$ cat config.mk
export PLATFORM = ihp-sg13g2
export DESIGN_NAME = pipe_hazard_scoreboard
export DESIGN_NICKNAME = d
export VERILOG_FILES = /design/src/rtl/pipe_hazard_scoreboard.sv
export SDC_FILE = /design/constraint.sdc
export NUM_CORES = 1
export LEC_CHECK = 0
export ABC_AREA = 1
export BUFFER_PORTS_ARGS = -buffer_cell sg13g2_buf_2
export CAP_MARGIN = 20
export CORE_ASPECT_RATIO = 2
export CORE_UTILIZATION = 53
export CTS_CLUSTER_DIAMETER = 60
export DETAILED_ROUTE_END_ITERATION = 6
export PLACE_DENSITY_LB_ADDON = 0.25
export SYNTH_ARGS = -nofsm -noshare
export SYNTH_HDL_FRONTEND = slang
export SYNTH_SLANG_ARGS = --single-unit
$ cat constraint.sdc
create_clock -name clk -period 2.7 [get_ports clk]
set_clock_uncertainty 0.15 [all_clocks]
set_input_delay 0.54 -clock clk [delete_from_list [all_inputs] [get_ports clk]]
set_output_delay 0.54 -clock clk [all_outputs]
set_load 0.02 [all_outputs]
$ cat src/rtl/pipe_hazard_scoreboard.sv
`default_nettype none
// ============================================================================
//  Module   : pipe_hazard_scoreboard
//  Brief    : RAW-hazard scoreboard and operand-forwarding select for a deep
//             in-order pipeline; tracks DEPTH in-flight destination tags.
//  Revision : 1.0  initial release
// ============================================================================
module pipe_hazard_scoreboard #(
    parameter int DEPTH       = 6,
    parameter int REG_AW      = 5,
    parameter int DATA_W      = 32,
    parameter int RESULT_SLOT = 0,
    parameter int LOAD_SLOT   = 1,
    parameter int BR_SLOT     = 2,
    parameter int SEL_W       = 3
) (
    input  logic                    clk,
    input  logic                    reset,
    input  logic                    hold,
    input  logic                    flush,
    input  logic                    issue_valid,
    input  logic [REG_AW-1:0]       issue_rs,
    input  logic [REG_AW-1:0]       issue_rt,
    input  logic                    issue_rs_used,
    input  logic                    issue_rt_used,
    input  logic                    issue_wr_en,
    input  logic [REG_AW-1:0]       issue_wr_reg,
    input  logic                    issue_is_load,
    input  logic [DATA_W-1:0]       rf_rs_data,
    input  logic [DATA_W-1:0]       rf_rt_data,
    input  logic [DEPTH*DATA_W-1:0] slot_data,
    output logic                    stall,
    output logic [SEL_W-1:0]        fwd_rs_sel,
    output logic [SEL_W-1:0]        fwd_rt_sel,
    output logic [DATA_W-1:0]       rs_data,
    output logic [DATA_W-1:0]       rt_data,
    output logic [15:0]             stall_count
);

    localparam logic [15:0] C_CNT_MAX = 16'hFFFF;

    logic [DEPTH-1:0]  r_valid_q,   w_valid_d;
    logic [DEPTH-1:0]  r_wr_en_q,   w_wr_en_d;
    logic [DEPTH-1:0]  r_is_load_q, w_is_load_d;
    logic [REG_AW-1:0] r_wr_reg_q [DEPTH];
    logic [REG_AW-1:0] w_wr_reg_d [DEPTH];
    logic [15:0]       r_stall_count_q, w_stall_count_d;

    logic              w_rs_hit, w_rt_hit, w_rs_load, w_rt_load;
    logic              w_rs_fwd, w_rt_fwd, w_rs_haz, w_rt_haz, w_stall;
    int                w_rs_idx, w_rt_idx;
    logic [DATA_W-1:0] w_rs_slot, w_rt_slot;

    // Scanning from the oldest slot down leaves the youngest match selected.
    always_comb begin
        w_rs_hit  = 1'b0;
        w_rs_idx  = 0;
        w_rs_load = 1'b0;
        w_rs_slot = '0;
        w_rt_hit  = 1'b0;
        w_rt_idx  = 0;
        w_rt_load = 1'b0;
        w_rt_slot = '0;
        for (int k = DEPTH - 1; k >= 0; k--) begin
            if (r_valid_q[k] && r_wr_en_q[k] && issue_rs_used &&
                (issue_rs != '0) && (r_wr_reg_q[k] == issue_rs)) begin
                w_rs_hit  = 1'b1;
                w_rs_idx  = k;
                w_rs_load = r_is_load_q[k];
                w_rs_slot = slot_data[k*DATA_W +: DATA_W];
            end
            if (r_valid_q[k] && r_wr_en_q[k] && issue_rt_used &&
                (issue_rt != '0) && (r_wr_reg_q[k] == issue_rt)) begin
                w_rt_hit  = 1'b1;
                w_rt_idx  = k;
                w_rt_load = r_is_load_q[k];
                w_rt_slot = slot_data[k*DATA_W +: DATA_W];
            end
        end
        w_rs_fwd = w_rs_hit && (w_rs_idx >= (w_rs_load ? LOAD_SLOT : RESULT_SLOT));
        w_rt_fwd = w_rt_hit && (w_rt_idx >= (w_rt_load ? LOAD_SLOT : RESULT_SLOT));
        w_rs_haz = w_rs_hit && !w_rs_fwd;
        w_rt_haz = w_rt_hit && !w_rt_fwd;
    end

    always_comb begin
        w_stall    = issue_valid && (w_rs_haz || w_rt_haz) && !flush;
        fwd_rs_sel = '0;
        fwd_rt_sel = '0;
        rs_data    = rf_rs_data;
        rt_data    = rf_rt_data;
        if (w_rs_fwd && !w_stall) begin
            fwd_rs_sel = SEL_W'(w_rs_idx + 1);
            rs_data    = w_rs_slot;
        end
        if (w_rt_fwd && !w_stall) begin
            fwd_rt_sel = SEL_W'(w_rt_idx + 1);
            rt_data    = w_rt_slot;
        end
    end

    assign stall       = w_stall;
    assign stall_count = r_stall_count_q;

    always_comb begin
        w_valid_d       = r_valid_q;
        w_wr_en_d       = r_wr_en_q;
        w_is_load_d     = r_is_load_q;
        w_wr_reg_d      = r_wr_reg_q;
        w_stall_count_d = r_stall_count_q;
        if (!hold) begin
            for (int k = 1; k < DEPTH; k++) begin
                w_valid_d[k]   = r_valid_q[k-1];
                w_wr_en_d[k]   = r_wr_en_q[k-1];
                w_is_load_d[k] = r_is_load_q[k-1];
                w_wr_reg_d[k]  = r_wr_reg_q[k-1];
            end
            w_valid_d[0]   = issue_valid && !w_stall && !flush;
            w_wr_en_d[0]   = issue_wr_en;
            w_is_load_d[0] = issue_is_load;
            w_wr_reg_d[0]  = issue_wr_reg;
            // Branch kill applies to the post-shift view of the younger slots.
            if (flush) begin
                for (int k = 0; k < DEPTH; k++) begin
                    if (k < BR_SLOT) begin
                        w_valid_d[k] = 1'b0;
                    end
                end
            end
            if (w_stall && (r_stall_count_q != C_CNT_MAX)) begin
                w_stall_count_d = r_stall_count_q + 16'd1;
            end
        end
    end

    always_ff @(posedge clk) begin
        if (reset) begin
            r_valid_q       <= '0;
            r_wr_en_q       <= '0;
            r_is_load_q     <= '0;
            r_stall_count_q <= '0;
            for (int k = 0; k < DEPTH; k++) begin
                r_wr_reg_q[k] <= '0;
            end
        end else begin
            r_valid_q       <= w_valid_d;
            r_wr_en_q       <= w_wr_en_d;
            r_is_load_q     <= w_is_load_d;
            r_wr_reg_q      <= w_wr_reg_d;
            r_stall_count_q <= w_stall_count_d;
        end
    end

endmodule
`default_nettype wire

==> impl_metrics.env, run 1 <==
export IMPL_root_buffer="buf_8"
export IMPL_hold_violations=0
export IMPL_area_growth_pct=36.4
export IMPL_taps=0
export IMPL_synth_seq_area_share=0.199
export IMPL_end_kind="primary output"
export IMPL_grt_max_degree=9
export IMPL_die_y_um=269
export IMPL_crit_arrival_ns=1.96
export IMPL_synthTopCellsByArea="dfrbpq_1, nand2_1, a21oi_1"
export IMPL_cts_buffers=25
export IMPL_drtIter0Drc=1095
export IMPL_yosys_area_top_type="dfrbpq_1"
export IMPL_clock_latency_ns=0.28
export IMPL_fin_util=0.738
export IMPL_overflow=0
export IMPL_postRouteAntennaNets=0
export IMPL_r2r_setup_slack_ns=0.72
export IMPL_cts_tree="built"
export IMPL_synth_common_cells="nand2_1, nor2_1, a21oi_1"
export IMPL_max_freq_ghz=0.377
export IMPL_antenna_found_initial=0
export IMPL_path_clk_slew_ns=0.02
export IMPL_wl_per_cell_um=26.8
export IMPL_synth_top_area_frac=0.199
export IMPL_cts_max_level=4
export IMPL_drv_fanout=0
export IMPL_num_rows=61
export IMPL_grt_pass1_vias=10300
export IMPL_metal2_length_um=23700
export IMPL_clockBufferDepth=3
export IMPL_dpl_cell_area_um2=18700
export IMPL_cp_required_ns=2.01
export IMPL_finalCritPeriodShare=0.981
export IMPL_start_kind="input pin"
export IMPL_syn_inst=1393
export IMPL_placed_cells=1876
export IMPL_drv_cap=0
export IMPL_gr_usage_all_layers=0.162
export IMPL_hpwl_um=43300
export IMPL_die_area_um2=41000
export IMPL_holdWs_ns=0.160
export IMPL_path_max_fanout=8
export IMPL_final_layout_size_suffix_gt1_frac=0.289
export IMPL_io_buffers=366
export IMPL_min_period_ns=2.65
export IMPL_synth_warnings=1
export IMPL_tightest_slew_ns=0.427
export IMPL_grt_pass1_wl_um=74500
export IMPL_p_switching_mw=0.648
export IMPL_routed_wl_um=51300
export IMPL_comb_power_share=0.162
export IMPL_synth_area_um2=14500
export IMPL_drc_errors=0
export IMPL_start_util=0.541
export IMPL_pin_count=367
export IMPL_wl_metal3_um=22100
export IMPL_path_class="input pin to primary output"
export IMPL_power_density_nw_per_um2=151
export IMPL_ys_flop_type="dfrbpq_1"
export IMPL_rsz0062_at_grt="yes"
export IMPL_yosysUniqueCellTypes=30
export IMPL_finalMaxSlewViolations=0
export IMPL_worstHoldPathType="register to register"
export IMPL_fp_dieW_um=152
export IMPL_avgSynthCellArea_um2=10.4
export IMPL_ys_seq_elements=59
export IMPL_p_leak_nw=556
export IMPL_p_int_mw=2.35
export IMPL_status="completed"
export IMPL_swShare=0.216
export IMPL_n_antenna_cell=0
export IMPL_drt_pass1_iterations=5
export IMPL_wl_metal4_um=5500
export IMPL_instances_no_fill=1916
export IMPL_vias_per_cell=5.90
export IMPL_fin_nets=2193
export IMPL_max_slew_margin_rel=0.830
export IMPL_core_um2=26900
export IMPL_setup_tns_ns=0
export IMPL_clock_sinks=59
export IMPL_p_clk_frac=0.417
export IMPL_synth_most_common_cell="nand2_1"
export IMPL_design_area_um2=19800
export IMPL_seqPwrFrac=0.421
export IMPL_setup_viol=0
export IMPL_routabilityCongestion=0.645
export IMPL_ir_drop_mv=3.13
export IMPL_num_fill_cells=1451
export IMPL_vias=11300
-- power groups by stage --
stage               clock network (mW)  logic (mW)  registers (mW)
floorplan                            0       0.230            1.26
global placement                     0       0.450            1.27
detailed placement                   0       0.459            1.27
CTS                               1.25       0.465            1.26
global route                      1.29       0.524            1.27
finish                            1.25       0.486            1.26
-- through the flow --
step | power (mW) | worst slack (ns)
after floorplan | 1.49 | 0.316
after global placement | 1.72 | -0.0702
after detailed placement | 1.73 | -0.0635
after CTS | 2.97 | -0.00910
after global routing | 3.08 | -0.0250
final | 3.00 | 0.0501
-- registers in the layout, summed over array words and instances, names as in the netlist --
register     count
r_wr_reg_q      30
r_valid_q        6
r_wr_en_q        6
stall_count     16
r_is_load_q      1
-- logic make-up after synthesis --
logic type / Yosys count / synth area share
AO/OA/AOI/OAI: 311 / 0.198
XOR/XNOR: 55 / 0.0549
buffers and inverters: 233 / 0.142
flip-flops: 59 / 0.199
other: 1 / 0.000499
AND/OR/NAND/NOR: 734 / 0.406
-- area by class of cell --
| cell class | count | area (um2) | share of cell area |
|---|---|---|---|
| clock buffers | 25 | 764 | 0.0385 |
| repair buffers | 540 | 5320 | 0.268 |
| flip-flops and latches | 59 | 2890 | 0.146 |
| inverters | 128 | 735 | 0.0370 |
| multi-input cells | 1100 | 9680 | 0.488 |
| tie cells | 59 | 428 | 0.0216 |
| clock inverters | 5 | 27.2 | 0.00137 |
-- layout by cell type (no fill, tap or decap) --
cell type  count
nand3_1      104
tiehi         59
buf_2        392
o21ai_1       88
xnor2_1       34
nand2_2       16
and2_2         1
nand2_1      299
nor3_2         8
inv_4          3
nand2b_1       4
xor2_1        21
nor4_1         2
nand2b_2       2
inv_1        124
buf_4         23
inv_8          1
buf_8         49
nor2b_2        3
buf_16         8
a22oi_1       33
nor3_1        43
nand3b_1       4
nor2b_1       16
buf_1         93
inv_2          5
a21oi_1      187
nand4_1        4
nor2_2        39
dfrbpq_1      59
nor2_1       189
a21oi_2        3
-- path summary, 6_finish.rpt --
| path | end | cells after the start | startpoint |
|---|---|---|---|
| max | rs_data[23] | 15 | issue_rs[4] |
| min | r_valid_q[4]$_SDFFE_PP0N_ | 2 | r_valid_q[4]$_SDFFE_PP0N_ |
| max reg2reg | stall_count[4]$_SDFFE_PP0P_ | 10 | stall_count[0]$_SDFFE_PP0P_ |
| min reg2reg | r_valid_q[4]$_SDFFE_PP0N_ | 2 | r_valid_q[4]$_SDFFE_PP0N_ |
-- per-layer routing --
layer   GRT usage  vias up  part of all wire
Metal5          0        -            0.0018
Metal4     0.0219       17              0.11
Metal3      0.240      674              0.43
Metal2      0.409     5070              0.46
Metal1          -     5548                 -
-- worst max-delay path, stage by stage --
cell	delay, ns
buf_2	0.10
nand3b_1	0.13
nor2_2	0.17
nor2_2	0.11
nand3_1	0.07
inv_1	0.05
buf_1	0.08
a21oi_2	0.08
nand2_2	0.09
buf_4	0.10
inv_8	0.05
buf_4	0.12
nor2_2	0.03
nor2_1	0.09
buf_2	0.13
-- timing repair --
item                       4_1_cts  5_1_grt
setup endpoints to repair        6       67
setup buffers                    0       10
resized for setup                7       55
hold buffers                     0        0
pin swaps                        0        8
(Power assumes the default switching activity.)
==> inputs of run 2 (changes only) <==
--- a/config.mk
+++ b/config.mk
@@ -13,6 +13,8 @@
 export CTS_CLUSTER_DIAMETER = 60
 export DETAILED_ROUTE_END_ITERATION = 6
 export PLACE_DENSITY_LB_ADDON = 0.25
+export REMOVE_ABC_BUFFERS = 1
+export SETUP_SLACK_MARGIN = 0.1
 export SYNTH_ARGS = -nofsm -noshare
 export SYNTH_HDL_FRONTEND = slang
 export SYNTH_SLANG_ARGS = --single-unit
==> run 2 against run 1 <==
  * Non-clock buffer count is 36 higher
  * Maximum frequency is 2.0% higher
  * Die area stayed put
  * Largest power group unchanged
  * Cell area is 8.1% higher
  * Wire length is 4.4% higher
  * Sequential power hardly changed
  * Power is 1.4% higher
==> impl_metrics.env, run 2 (synthesized netlist as in run 1, its figures left out) <==
export IMPL_status="completed"
export IMPL_grt_pass1_wl_um=75200
export IMPL_vias_per_cell=6.06
export IMPL_postRouteAntennaNets=0
export IMPL_preCtsSetupSlack_ns=-0.0878
export IMPL_cp_required_ns=2.01
export IMPL_crit_arrival_ns=1.91
export IMPL_antenna_found_initial=0
export IMPL_final_cell_mix="buf_2, nand2_1, a21oi_1"
export IMPL_gr_usage_all_layers=0.163
export IMPL_clock_latency_ns=0.28
export IMPL_dpl_cell_area_um2=18900
export IMPL_path_class="input pin to primary output"
export IMPL_drc_errors=0
export IMPL_clockBufferDepth=3
export IMPL_seqPwrFrac=0.415
export IMPL_path_max_fanout=8
export IMPL_tightest_slew_ns=0.430
export IMPL_finalMaxSlewViolations=0
export IMPL_p_int_mw=2.38
export IMPL_start_util=0.541
export IMPL_fin_util=0.797
export IMPL_die_y_um=269
export IMPL_finalWorstSetupSlack_ns=0.102
export IMPL_pin_count=367
export IMPL_finalCritPeriodShare=0.962
export IMPL_rsz0062_at_grt="yes"
export IMPL_cts_max_level=4
export IMPL_max_slew_margin_rel=0.828
export IMPL_comb_power_share=0.175
export IMPL_max_freq_ghz=0.385
export IMPL_worstHoldPathType="register to register"
export IMPL_p_leak_nw=525
export IMPL_taps=0
export IMPL_postCtsHoldBufs=0
export IMPL_drtIter0Drc=1160
export IMPL_root_buffer="buf_8"
export IMPL_num_rows=61
export IMPL_p_clk_frac=0.410
export IMPL_drv_fanout=0
export IMPL_fp_dieW_um=152
export IMPL_core_um2=26900
export IMPL_vias=11800
export IMPL_routed_wl_um=53600
export IMPL_setup_viol=0
export IMPL_n_antenna_cell=0
export IMPL_min_period_ns=2.60
export IMPL_end_kind="primary output"
export IMPL_largest_register_ffs=30
export IMPL_final_layout_size_suffix_gt1_frac=0.335
export IMPL_final_common_cell="buf_2"
export IMPL_grt_pass1_vias=10400
export IMPL_path_clk_slew_ns=0.02
export IMPL_drv_cap=0
export IMPL_start_kind="input pin"
export IMPL_hold_violations=0
export IMPL_clock_sinks=59
export IMPL_die_area_um2=41000
export IMPL_maxUsedRoutingLayer="Metal5"
export IMPL_swShare=0.217
export IMPL_area_growth_pct=47.4
export IMPL_cts_buffers=25
export IMPL_fin_nets=2229
export IMPL_io_buffers=366
export IMPL_p_switching_mw=0.661
export IMPL_wl_per_cell_um=27.5
export IMPL_ir_drop_mv=7.88
export IMPL_grt_max_degree=9
export IMPL_hpwl_um=43000
export IMPL_drt_pass1_iterations=5
export IMPL_cts_tree="built"
export IMPL_wl_metal3_um=22900
export IMPL_metal2_length_um=24600
export IMPL_overflow=0
export IMPL_wl_metal4_um=6060
export IMPL_routabilityCongestion=0.643
export IMPL_top_register="r_wr_reg_q"
export IMPL_power_density_nw_per_um2=142
export IMPL_design_area_um2=21400
==> run 2: cell types whose count changed in the layout (fill, tap and decap cells not counted), sizes merged <==
cell	change
buf	+36
==> run 2: cell type report <==
cell class,instances,area [um2]
Fill cell,1237,5450
Inverter,128,789
Tie cell,59,428
Timing Repair Buffer,576,6590
Clock buffer,25,764
Sequential cell,59,2890
Clock inverter,5,27.2
Multi-Input combinational cell,1100,9960
==> run 2: critical path, cell delays in order <==
cell and delay, ns:
buf_8 0.07, nand3b_1 0.11, nor2_2 0.17, buf_1 0.13, nor2_2 0.05, nand3_1 0.08
inv_2 0.06, a21oi_2 0.07, nand2_2 0.10, buf_8 0.12, buf_8 0.09, nor3_1 0.13
nor2_1 0.07, buf_2 0.11
==> run 2: repair_timing <==
| action | CTS | global route |
|---|---|---|
| setup buffers | 11 | 18 |
| resized for setup | 61 | 181 |
| pin swaps | 15 | 49 |
| setup endpoints to repair | 66 | 67 |
| gates cloned | 0 | 0 |
==> run 2: layer usage <==
metal,GRT usage,up-vias
Metal3,0.245,858
Metal2,0.416,5356
Metal1,-,5611
Metal5,0,-
Metal4,0.0137,8
==> run 2: path summary, 6_finish.rpt <==
check / start / to / slack (ns) / depth (start not counted)
worst max-delay path: issue_rs[4] / rt_data[22] / 0.10 / 14
worst min-delay path: r_wr_en_q[4]$_SDFFE_PP0N_ / r_wr_en_q[5]$_SDFFE_PP0N_ / 0.16 / 2
worst max register to register: stall_count[0]$_SDFFE_PP0P_ / stall_count[5]$_SDFFE_PP0P_ / 0.68 / 10
worst min register to register: r_wr_en_q[4]$_SDFFE_PP0N_ / r_wr_en_q[5]$_SDFFE_PP0N_ / 0.16 / 2
==> run 2: stage by stage <==
step                hold WS [ns]  setup TNS, ns  instances  power [mW]
finish                     0.157              0       1952        3.04
detailed placement         0.155          -1.93       1893        1.73
floorplan                  0.131         -69.37       1346        1.46
global route               0.186              0       1952        3.13
global placement           0.141          -1.25       1893        1.72
CTS                        0.157              0       1934        2.99
==> run 2: power groups by stage <==
stage                     registers, mW  clock network, mW  logic, mW
after floorplan                    1.26                  0      0.200
after global placement             1.27                  0      0.453
after detailed placement           1.27                  0      0.463
after CTS                          1.26               1.25      0.477
after global routing               1.26               1.30      0.569
final                              1.26               1.25      0.531
==> inputs of run 3 (changes only) <==
==> constraint.sdc (replaced) <==
create_clock -name clk -period 3.27 [get_ports clk]
set_clock_uncertainty 0.15 [all_clocks]
set_input_delay 0.327 -clock clk [delete_from_list [all_inputs] [get_ports clk]]
set_output_delay 0.327 -clock clk [all_outputs]
set_load 0.02 [all_outputs]
==> run 3 against run 2 <==
  * Non-clock buffer count down 90
  * Via count down 8.7%
  * Cell count down 4.6%
  * Largest cell class unchanged
  * Critical endpoint is now rt_data[20]
  * Global-route usage down 0.80 points
  * Flip-flop and latch count unchanged
  * Power down 19%
  * Sequential power down 17%
  * Sequential share of layout area up 2.0 points
  * Hold slack worse by 0.091 ns
==> impl_metrics.env, run 3 (synthesized netlist as in run 1, its figures left out) <==
export IMPL_path_clk_slew_ns=0.02
export IMPL_start_util=0.541
export IMPL_finalMaxSlewViolations=0
export IMPL_drv_fanout=0
export IMPL_instances_no_fill=1862
export IMPL_final_common_cell="buf_2"
export IMPL_path_max_fanout=8
export IMPL_worstReg2RegStart="stall_count[0]$_SDFFE_PP0P_"
export IMPL_routabilityCongestion=0.646
export IMPL_postCtsHoldBufs=0
export IMPL_n_antenna_cell=0
export IMPL_fin_nets=2139
export IMPL_path_class="register to primary output"
export IMPL_finalWorstSetupSlack_ns=0.529
export IMPL_status="completed"
export IMPL_vias_per_cell=5.80
export IMPL_vias=10800
export IMPL_wl_per_cell_um=26.2
export IMPL_multiInputGateArea_um2=9580
export IMPL_rsz0062_at_grt="no"
export IMPL_start_kind="register"
export IMPL_final_layout_size_suffix_gt1_frac=0.245
export IMPL_ff_latch_area_um2=2890
export IMPL_power_density_nw_per_um2=132
export IMPL_area_growth_pct=28.0
export IMPL_final_cell_mix="buf_2, nand2_1, nor2_1"
export IMPL_ctsResizeCount=0
export IMPL_num_fill_cells=1598
export IMPL_preCtsSetupSlack_ns=0.585
export IMPL_cts_max_level=4
export IMPL_die_area_um2=41000
export IMPL_io_buffers=366
export IMPL_clock_sinks=59
export IMPL_drc_errors=0
export IMPL_drt_pass1_iterations=5
export IMPL_max_freq_ghz=0.365
export IMPL_die_y_um=269
export IMPL_grt_pass1_vias=9753
export IMPL_wl_metal3_um=21700
export IMPL_top_register="r_wr_reg_q"
export IMPL_root_buffer="buf_8"
export IMPL_min_period_ns=2.74
export IMPL_clockBufferDepth=3
export IMPL_power_mw=2.46
export IMPL_cts_setup_buffers=0
export IMPL_taps=0
export IMPL_ir_drop_mv=2.60
export IMPL_startpoint="r_wr_reg_q[16]$_SDFFE_PP0N_"
export IMPL_fp_dieW_um=152
export IMPL_postRouteAntennaNets=0
export IMPL_hpwl_um=41900
export IMPL_overflow=0
export IMPL_worstHoldPathType="input pin to register"
export IMPL_antenna_found_initial=0
export IMPL_cts_buffers=25
export IMPL_fin_util=0.693
export IMPL_largest_register_ffs=30
export IMPL_gr_usage_all_layers=0.155
export IMPL_num_rows=61
export IMPL_grt_max_degree=9
export IMPL_metal2_length_um=22900
export IMPL_crit_arrival_ns=2.26
export IMPL_min_from="reset"
export IMPL_wl_metal4_um=4040
export IMPL_grt_pass1_wl_um=71400
export IMPL_drtIter0Drc=775
export IMPL_max_slew_margin_rel=0.822
export IMPL_drv_cap=0
export IMPL_maxUsedRoutingLayer="Metal5"
export IMPL_tightest_slew_ns=0.447
export IMPL_core_um2=26900
export IMPL_routed_wl_um=48800
export IMPL_clock_latency_ns=0.28
export IMPL_hold_violations=0
export IMPL_finalCritPeriodShare=0.838
export IMPL_cp_required_ns=2.79
export IMPL_cts_tree="built"
export IMPL_placed_cells=1832
export IMPL_p_leak_nw=588
export IMPL_setup_viol=0
export IMPL_pin_count=367
export IMPL_end_kind="primary output"
[run 3: through the flow]
step,TNS [ns],hold slack (ns),area [um2]
after floorplan,-4.99,0.131,13600
after global placement,0,0.151,17800
after detailed placement,0,0.152,17800
after CTS,0,0.0572,18600
after global routing,0,0.0592,18600
final,0,0.0661,18600
[run 3: critical path: stages, from the launching register on]
cell	delay, ns
dfrbpq_1	0.26
xnor2_1	0.13
nand2_1	0.06
nor2_1	0.09
nand2_1	0.15
inv_1	0.18
nor2_2	0.09
nand3_1	0.06
nand2_1	0.22
inv_4	0.11
buf_1	0.17
buf_1	0.21
nor2_1	0.07
nor2_1	0.08
buf_2	0.11
[run 3: path summary, 6_finish.rpt]
path / to / slack [ns] / depth (start not counted)
setup / recovery: rt_data[20] / 0.53 / 14
hold / removal: stall_count[15]$_SDFFE_PP0P_ / 0.07 / 2
setup reg to reg: stall_count[7]$_SDFFE_PP0P_ / 1.27 / 10
hold reg to reg: r_wr_en_q[3]$_SDFFE_PP0N_ / 0.16 / 2
[run 3: where the power goes]
part	total [mW]	internal (mW)	switching (mW)
sequential	1.04	1.02	0.0281
combinational	0.386	0.181	0.205
clock	1.04	0.737	0.297
total	2.46	1.93	0.530
[run 3: final cells by class]
| type | instances | area share |
|---|---|---|
| multi-input combinational | 1100 | 0.514 |
| timing repair buffer | 486 | 0.225 |
| sequential | 59 | 0.155 |
| clock buffer | 25 | 0.0410 |
| inverter | 128 | 0.0395 |
| tie | 59 | 0.0230 |
| clock inverter | 5 | 0.00146 |
[run 3: layer usage]
layer,vias up,GRT usage
Metal1,5428,-
Metal2,4793,0.399
Metal3,562,0.235
Metal4,16,0.00788
Metal5,-,0
